--- config.mk ---
export PLATFORM = asap7
export DESIGN_NAME = dmem_responder
export DESIGN_NICKNAME = d
export VERILOG_FILES = /design/src/rtl/dmem_pkg.sv /design/src/rtl/dmem_ram.sv /design/src/rtl/dmem_responder.sv
export SDC_FILE = /design/constraint.sdc
export NUM_CORES = 2
export LEC_CHECK = 0
export ABC_AREA = 1
export BUFFER_PORTS_ARGS = -buffer_cell BUFx2_ASAP7_75t_R
export CAP_MARGIN = 20
export CORE_MARGIN = 0.5
export CORE_UTILIZATION = 35
export CORNER = TC
export DETAILED_ROUTE_END_ITERATION = 10
export SLEW_MARGIN = 40
export SYNTH_ARGS = -nofsm -noshare
export SYNTH_HDL_FRONTEND = slang
export SYNTH_HIERARCHICAL = 1
export SYNTH_MINIMUM_KEEP_SIZE = 0
export SYNTH_SLANG_ARGS = --single-unit
--- constraint.sdc ---
# times in ps, capacitances in fF
create_clock -name clk -period 667 [get_ports clk]
set_input_delay 200.1 -clock clk [delete_from_list [all_inputs] [get_ports clk]]
set_output_delay 200.1 -clock clk [all_outputs]
set_load 5 [all_outputs]
--- src/rtl/dmem_pkg.sv ---
`default_nettype none
// ============================================================================
//  Module      : dmem_pkg
//  Description : Shared types and constants for the data-memory responder:
//                access size encoding, responder FSM states, byte-enable
//                patterns and a byte-enable helper.
//  Revision    : 1.0 - initial release
// ============================================================================
package dmem_pkg;

    typedef enum logic [1:0] {
        SZ_BYTE = 2'b00,
        SZ_HALF = 2'b01,
        SZ_WORD = 2'b10,
        SZ_RSVD = 2'b11
    } size_e;

    typedef enum logic [1:0] {
        IDLE = 2'b00,
        WAIT = 2'b01,
        RESP = 2'b10
    } state_e;

    localparam logic [3:0] C_BE_BYTE = 4'b0001;
    localparam logic [3:0] C_BE_HALF = 4'b0011;
    localparam logic [3:0] C_BE_WORD = 4'b1111;

    // Byte-enable pattern for an access of the given size at a lane offset.
    // The offset is expected to be already aligned to the access size.
    function automatic logic [3:0] byte_enable(input size_e size, input logic [1:0] off);
        logic [3:0] be;
        case (size)
            SZ_BYTE: be = C_BE_BYTE << off;
            SZ_HALF: be = C_BE_HALF << off;
            default: be = C_BE_WORD;
        endcase
        return be;
    endfunction

endpackage
`default_nettype wire

--- src/rtl/dmem_ram.sv ---
`default_nettype none
// ============================================================================
//  Module      : dmem_ram
//  Description : Word-organised RAM, DEPTH x WIDTH, synchronous byte-enabled
//                write and synchronous read. The array is never reset.
//  Revision    : 1.0 - initial release
// ============================================================================
module dmem_ram #(
    parameter int WIDTH = 32,
    parameter int DEPTH = 64,
    parameter int AW    = $clog2(DEPTH)
) (
    input  logic                 clk,
    input  logic                 we,
    input  logic [WIDTH/8-1:0]   be,
    input  logic [AW-1:0]        addr,
    input  logic [WIDTH-1:0]     wdata,
    output logic [WIDTH-1:0]     rdata
);

    logic [WIDTH-1:0] r_mem [DEPTH];

    // Byte-lane write and registered read (read returns pre-write contents).
    always_ff @(posedge clk) begin
        if (we) begin
            for (int i = 0; i < WIDTH/8; i++) begin
                if (be[i]) begin
                    r_mem[addr][8*i +: 8] <= wdata[8*i +: 8];
                end
            end
        end
        rdata <= r_mem[addr];
    end

endmodule
`default_nettype wire

--- src/rtl/dmem_responder.sv ---
`default_nettype none
// ============================================================================
//  Module      : dmem_responder
//  Description : Memory-side responder for the core load/store port. Accepts
//                one request at a time, inserts WAIT_CYCLES wait states, then
//                performs a byte/half/word access and returns a one-cycle
//                response. Out-of-range addresses and the reserved size are
//                rejected with resp_err.
//                Optional: DMEM_MISALIGN_TRAP_EN - misaligned half/word
//                accesses raise resp_err instead of being forced aligned.
//  Revision    : 1.0 - initial release
// ============================================================================
module dmem_responder
    import dmem_pkg::*;
#(
    parameter int WIDTH       = 32,
    parameter int DEPTH       = 64,
    parameter int WAIT_CYCLES = 1
) (
    input  logic             clk,
    input  logic             rst,
    input  logic             req_valid,
    output logic             req_ready,
    input  logic             req_we,
    input  logic [1:0]       req_size,
    input  logic [WIDTH-1:0] req_addr,
    input  logic [WIDTH-1:0] req_wdata,
    output logic             resp_valid,
    output logic [WIDTH-1:0] resp_rdata,
    output logic             resp_err
);

    localparam int AW = $clog2(DEPTH);
    localparam logic [3:0] C_WAIT_LOAD = (WAIT_CYCLES > 0) ? 4'(WAIT_CYCLES - 1) : 4'd0;
    localparam logic [WIDTH-1:0] C_MASK_BYTE = {{(WIDTH-8){1'b0}}, 8'hFF};
    localparam logic [WIDTH-1:0] C_MASK_HALF = {{(WIDTH-16){1'b0}}, 16'hFFFF};

    state_e           r_state;
    logic [3:0]       r_cnt;
    logic             r_we;
    size_e            r_size;
    logic [WIDTH-1:0] r_addr;
    logic [WIDTH-1:0] r_wdata;
    logic             r_req_ready;
    logic             r_resp_valid;
    logic             r_resp_err;
    logic             r_ld_ok;
    logic [1:0]       r_off;

    // In IDLE the request is taken straight from the ports so a zero-wait
    // access can hit the RAM on its accept edge; otherwise use the latch.
    logic             w_in_idle;
    logic             w_cur_we;
    size_e            w_cur_size;
    logic [WIDTH-1:0] w_cur_addr;
    logic [WIDTH-1:0] w_cur_wdata;
    logic             w_accept;
    logic             w_enter_resp;
    logic             w_oor;
    logic             w_misalign;
    logic             w_err;
    logic [1:0]       w_off;
    logic [3:0]       w_be;
    logic [WIDTH-1:0] w_lanes;
    logic             w_ram_we;
    logic [WIDTH-1:0] w_ram_rdata;
    logic [WIDTH-1:0] w_shift;
    logic [WIDTH-1:0] w_mask;

    assign w_in_idle    = (r_state == IDLE);
    assign w_cur_we     = w_in_idle ? req_we           : r_we;
    assign w_cur_size   = w_in_idle ? size_e'(req_size) : r_size;
    assign w_cur_addr   = w_in_idle ? req_addr         : r_addr;
    assign w_cur_wdata  = w_in_idle ? req_wdata        : r_wdata;
    assign w_accept     = w_in_idle && req_valid;
    assign w_enter_resp = (w_accept && (WAIT_CYCLES == 0)) ||
                          ((r_state == WAIT) && (r_cnt == 4'd0));

    assign w_oor = |(w_cur_addr >> (AW + 2));
`ifdef DMEM_MISALIGN_TRAP_EN
    assign w_misalign = ((w_cur_size == SZ_HALF) && w_cur_addr[0]) ||
                        ((w_cur_size == SZ_WORD) && (w_cur_addr[1:0] != 2'b00));
`else
    assign w_misalign = 1'b0;
`endif
    assign w_err = w_oor || w_misalign || (w_cur_size == SZ_RSVD);

    // Lane offset forced to the access alignment, and lane-replicated write data.
    always_comb begin
        w_off   = 2'b00;
        w_lanes = w_cur_wdata;
        case (w_cur_size)
            SZ_BYTE: begin
                w_off   = w_cur_addr[1:0];
                w_lanes = {(WIDTH/8){w_cur_wdata[7:0]}};
            end
            SZ_HALF: begin
                w_off   = {w_cur_addr[1], 1'b0};
                w_lanes = {(WIDTH/16){w_cur_wdata[15:0]}};
            end
            default: begin
                w_off   = 2'b00;
                w_lanes = w_cur_wdata;
            end
        endcase
    end

    assign w_be     = byte_enable(w_cur_size, w_off);
    assign w_ram_we = w_enter_resp && w_cur_we && !w_err && !rst;

    dmem_ram #(
        .WIDTH (WIDTH),
        .DEPTH (DEPTH),
        .AW    (AW)
    ) u_ram (
        .clk   (clk),
        .we    (w_ram_we),
        .be    (w_be),
        .addr  (w_cur_addr[AW+1:2]),
        .wdata (w_lanes),
        .rdata (w_ram_rdata)
    );

    // Responder FSM: accept, count down wait states, present one response.
    always_ff @(posedge clk) begin
        if (rst) begin
            r_state      <= IDLE;
            r_cnt        <= 4'd0;
            r_we         <= 1'b0;
            r_size       <= SZ_BYTE;
            r_addr       <= '0;
            r_wdata      <= '0;
            r_req_ready  <= 1'b1;
            r_resp_valid <= 1'b0;
            r_resp_err   <= 1'b0;
            r_ld_ok      <= 1'b0;
            r_off        <= 2'b00;
        end else begin
            case (r_state)
                IDLE: begin
                    if (req_valid) begin
                        r_we        <= req_we;
                        r_size      <= size_e'(req_size);
                        r_addr      <= req_addr;
                        r_wdata     <= req_wdata;
                        r_cnt       <= C_WAIT_LOAD;
                        r_req_ready <= 1'b0;
                        r_state     <= WAIT;
                    end
                end
                WAIT: begin
                    if (r_cnt != 4'd0) begin
                        r_cnt <= r_cnt - 4'd1;
                    end
                end
                default: begin
                    r_state      <= IDLE;
                    r_req_ready  <= 1'b1;
                    r_resp_valid <= 1'b0;
                    r_resp_err   <= 1'b0;
                    r_ld_ok      <= 1'b0;
                end
            endcase
            if (w_enter_resp) begin
                r_state      <= RESP;
                r_req_ready  <= 1'b0;
                r_resp_valid <= 1'b1;
                r_resp_err   <= w_err;
                r_ld_ok      <= !w_cur_we && !w_err;
                r_off        <= w_off;
            end
        end
    end

    // Load data: align the registered RAM word and zero-fill above the size.
    always_comb begin
        w_shift = w_ram_rdata >> {r_off, 3'b000};
        case (r_size)
            SZ_BYTE: w_mask = C_MASK_BYTE;
            SZ_HALF: w_mask = C_MASK_HALF;
            default: w_mask = '1;
        endcase
    end

    assign req_ready  = r_req_ready;
    assign resp_valid = r_resp_valid;
    assign resp_err   = r_resp_err;
    assign resp_rdata = (r_resp_valid && r_ld_ok) ? (w_shift & w_mask) : '0;

endmodule
`default_nettype wire

==> results by group <==
Setup path
  • Reg2reg setup slack: 24 ps
  • Crit Path Class: flip-flop to flip-flop
  • CP Capture Type: flip-flop
  • Critical Path Source Type: flip-flop
  • Highest net fanout along the worst path: 51
  • Worst Reg-to-Reg Cells: 11
  • WP data arrival: 759 ps
  • CP required: 783 ps

Clock network
  • CTS-repair resized insts: 1
  • CTS HTree Levels: 3
  • CTS tree: done
  • Clock Latency Late Sink: 137 ps
  • CTS buffer count: 122
  • CTS sink count: 2159
  • Hold-fix buffers, CTS: 0
  • Worst-path clk slew: 16 ps
  • Post-CTS Setup Inserts: 0
  • Max clock buf depth: 4
  • Root buf cell: BUFx16f

Run status
  • Status: finished, final reports clean

Final layout
  • Area of the multi-input gates: 841 um2
  • Filler instances: between 20000 and 25000
  • ANT cells: 0
  • Share of layout cells above drive strength 1: 9.43%
  • Area growth syn-to-layout: 0.552%
  • FF/Latch Area: 630 um2
  • Layout net count: 11900
  • Final Core Density: between 30 and 40%

Routing
  • Starting DRT DRC Count: 1860
  • Vias per cell: 7.95
  • Vias: 101000
  • WL/cell: 2.87 um
  • DRC: 0
  • Detail Route Antenna Nets: 0
  • Routed wire length: around 36 mm
  • Drt pass-1 iters: 4

Placement
  • PortBufs: 104
  • Final RePlAce weighted congestion: 0.553
  • DP HPWL: 23.2 mm

Logic synthesis
  • Top post-synthesis cells by area: DFFHQNx1 39%, NOR2x1 23%, AO21x1 11%
  • Synth area leader: DFFHQNx1
  • Post-Syn Area: 1620 um2
  • Synth Net Count: 12500
  • Share of the synthesized area in the top cell type: 38.9%
  • Synthesized area per cell: 0.130 um2
  • Most frequent cells after synthesis: 4169 x NOR2x1, 2159 x DFFHQNx1, 2086 x AO21x1
  • Synthesized flop and latch total: 2159
  • Post-Syn Instances: ~12000
  • Ys async rst share: 0%
  • Yosys warning count: 33
  • Top FF cell, synth: DFFHQNx1
  • Most common cell in the netlist: NOR2x1
  • Unique masters post-synth: 38
  • Sequential-to-total area share from yosys stat: 38.9%

Job
  • Max cap viols: 0

Global routing
  • Total GRT Usage: 8.89%
  • Number of global-route vias before repair: 86900
  • Grt ovf: 0
  • Pin count of the biggest net entering global routing: 65
  • First-pass GRT wire length: between 50 and 60 mm

Timing
  • Slew margin rel.: 30.7%
  • Skew final: 21.8 ps
  • Final Hold Fails: 0
  • Final Cycle Share: 96.4%
  • RSZ-0062 raised after global routing: false
  • Fin. max-slew vios: 0
  • Final setup vio count: 0
  • Setup TNS: 0 ps
  • Fmax: 1560 MHz
  • Tmin final: 643 ps
  • Worst Tran Pin Value: 222 ps

Floorplan
  • DIE HEIGHT: just under 70 um
  • IO Count: 105
  • Die W: 69.0 um
  • Initial Util: a little over a third
  • Die ar.: 4770 um2
  • Core box area: 4610 um2
  • Cell row count: 251

Power and ir drop
  • P per Cell Area: 6830 nW/um2
  • Leakage: 1430 nW
  • Peak VDD IR: 3270 uV

Min path
  • Hold depth: 1
  • HP Class: flip-flop to flip-flop
-- where the power goes --
group	internal, mW	switching (mW)	total, mW
logic	1.07	2.54	3.60
registers	3.91	0.0422	3.95
clock network	2.15	1.42	3.57
-- worst max-delay path: stages (launching register included) --
cell and delay, ps:
DFFHQNx1 51, BUFx3 31, AND2x4 45, AO21x2 58, BUFx6f 38, CKINVDCx20 12, BUFx24 30, NOR2x2 26
BUFx3 53, AND3x1 99, NOR2x1 25, AO21x1 26
-- stage by stage --
stage	cells	instance area (um2)	setup slack (ps)	power [mW]	hold WS, ps
after global placement	12400	1550	38.6	7.63	51.9
final	12700	1630	24.0	11.1	52.7
after CTS	12700	1620	4.56	11.1	52.5
after global routing	12700	1630	2.72	11.4	53.3
after floorplan	12400	1620	127	7.12	50.1
after detailed placement	12500	1560	3.10	7.66	52.4
-- layout make-up --
type                            count  area share, %
Clock buffer                      197           3.95
Multi-Input combinational cell   8906           51.6
Sequential cell                  2159           38.7
Inverter                           81          0.277
Clock inverter                     26          0.200
Timing Repair Buffer              576           3.94
Tap cell                          755           1.35
-- metal layers --
metal  up-vias  global-route usage [%]  wire length (um)
M7           -                       0                 1
M1       39300                       -                 -
M4         268                    1.32              2550
M3        4055                    17.9             17400
M5           2                   0.754               379
M2       57300                    23.2             16100
M6           2                       0                 0
-- worst paths after layout --
check | startpoint | endpoint
worst max register to register | r_state[1] | u_ram/r_mem[47][2]
worst min register to register | r_addr[19] | r_addr[19]
worst min-delay path | r_addr[19] | r_addr[19]
worst max-delay path | r_state[1] | u_ram/r_mem[47][2]
-- placed cells by master, fill, tap and decap left out, types with 34 or more instances in the layout --
cell / count
AO21x1: 2066
BUFx3: 314
BUFx2: 121
OA21x2: 79
BUFx24: 130
AOI21x1: 539
AND2x2: 78
OA211x2: 34
AO21x2: 58
BUFx6f: 113
NAND2x1: 211
OAI21x1: 1281
BUFx10: 40
AND3x1: 281
DFFHQNx1: 2159
NOR2x1: 4169
INVx1: 72
-- registers in the layout, summed over array words and instances, names as in the netlist, 2 cells and up --
| signal | count |
|---|---|
| u_ram/r_mem | 2048 |
| r_addr | 32 |
| r_wdata | 32 |
| u_ram/rdata | 32 |
| r_cnt | 4 |
| r_off | 2 |
| r_size | 2 |
| r_state | 2 |
-- kinds of logic (layout without fill, tap and decap cells) --
family                 Yosys count  after routing  synth area share, %
AO/OA/AOI/OAI                 4069           4069                 25.5
buffers and inverters         1365            880                 9.25
flip-flops                    2159           2159                 38.9
AND/OR/NAND/NOR               4837           4837                 26.4
Note: power is estimated with default switching activity, not from simulation.
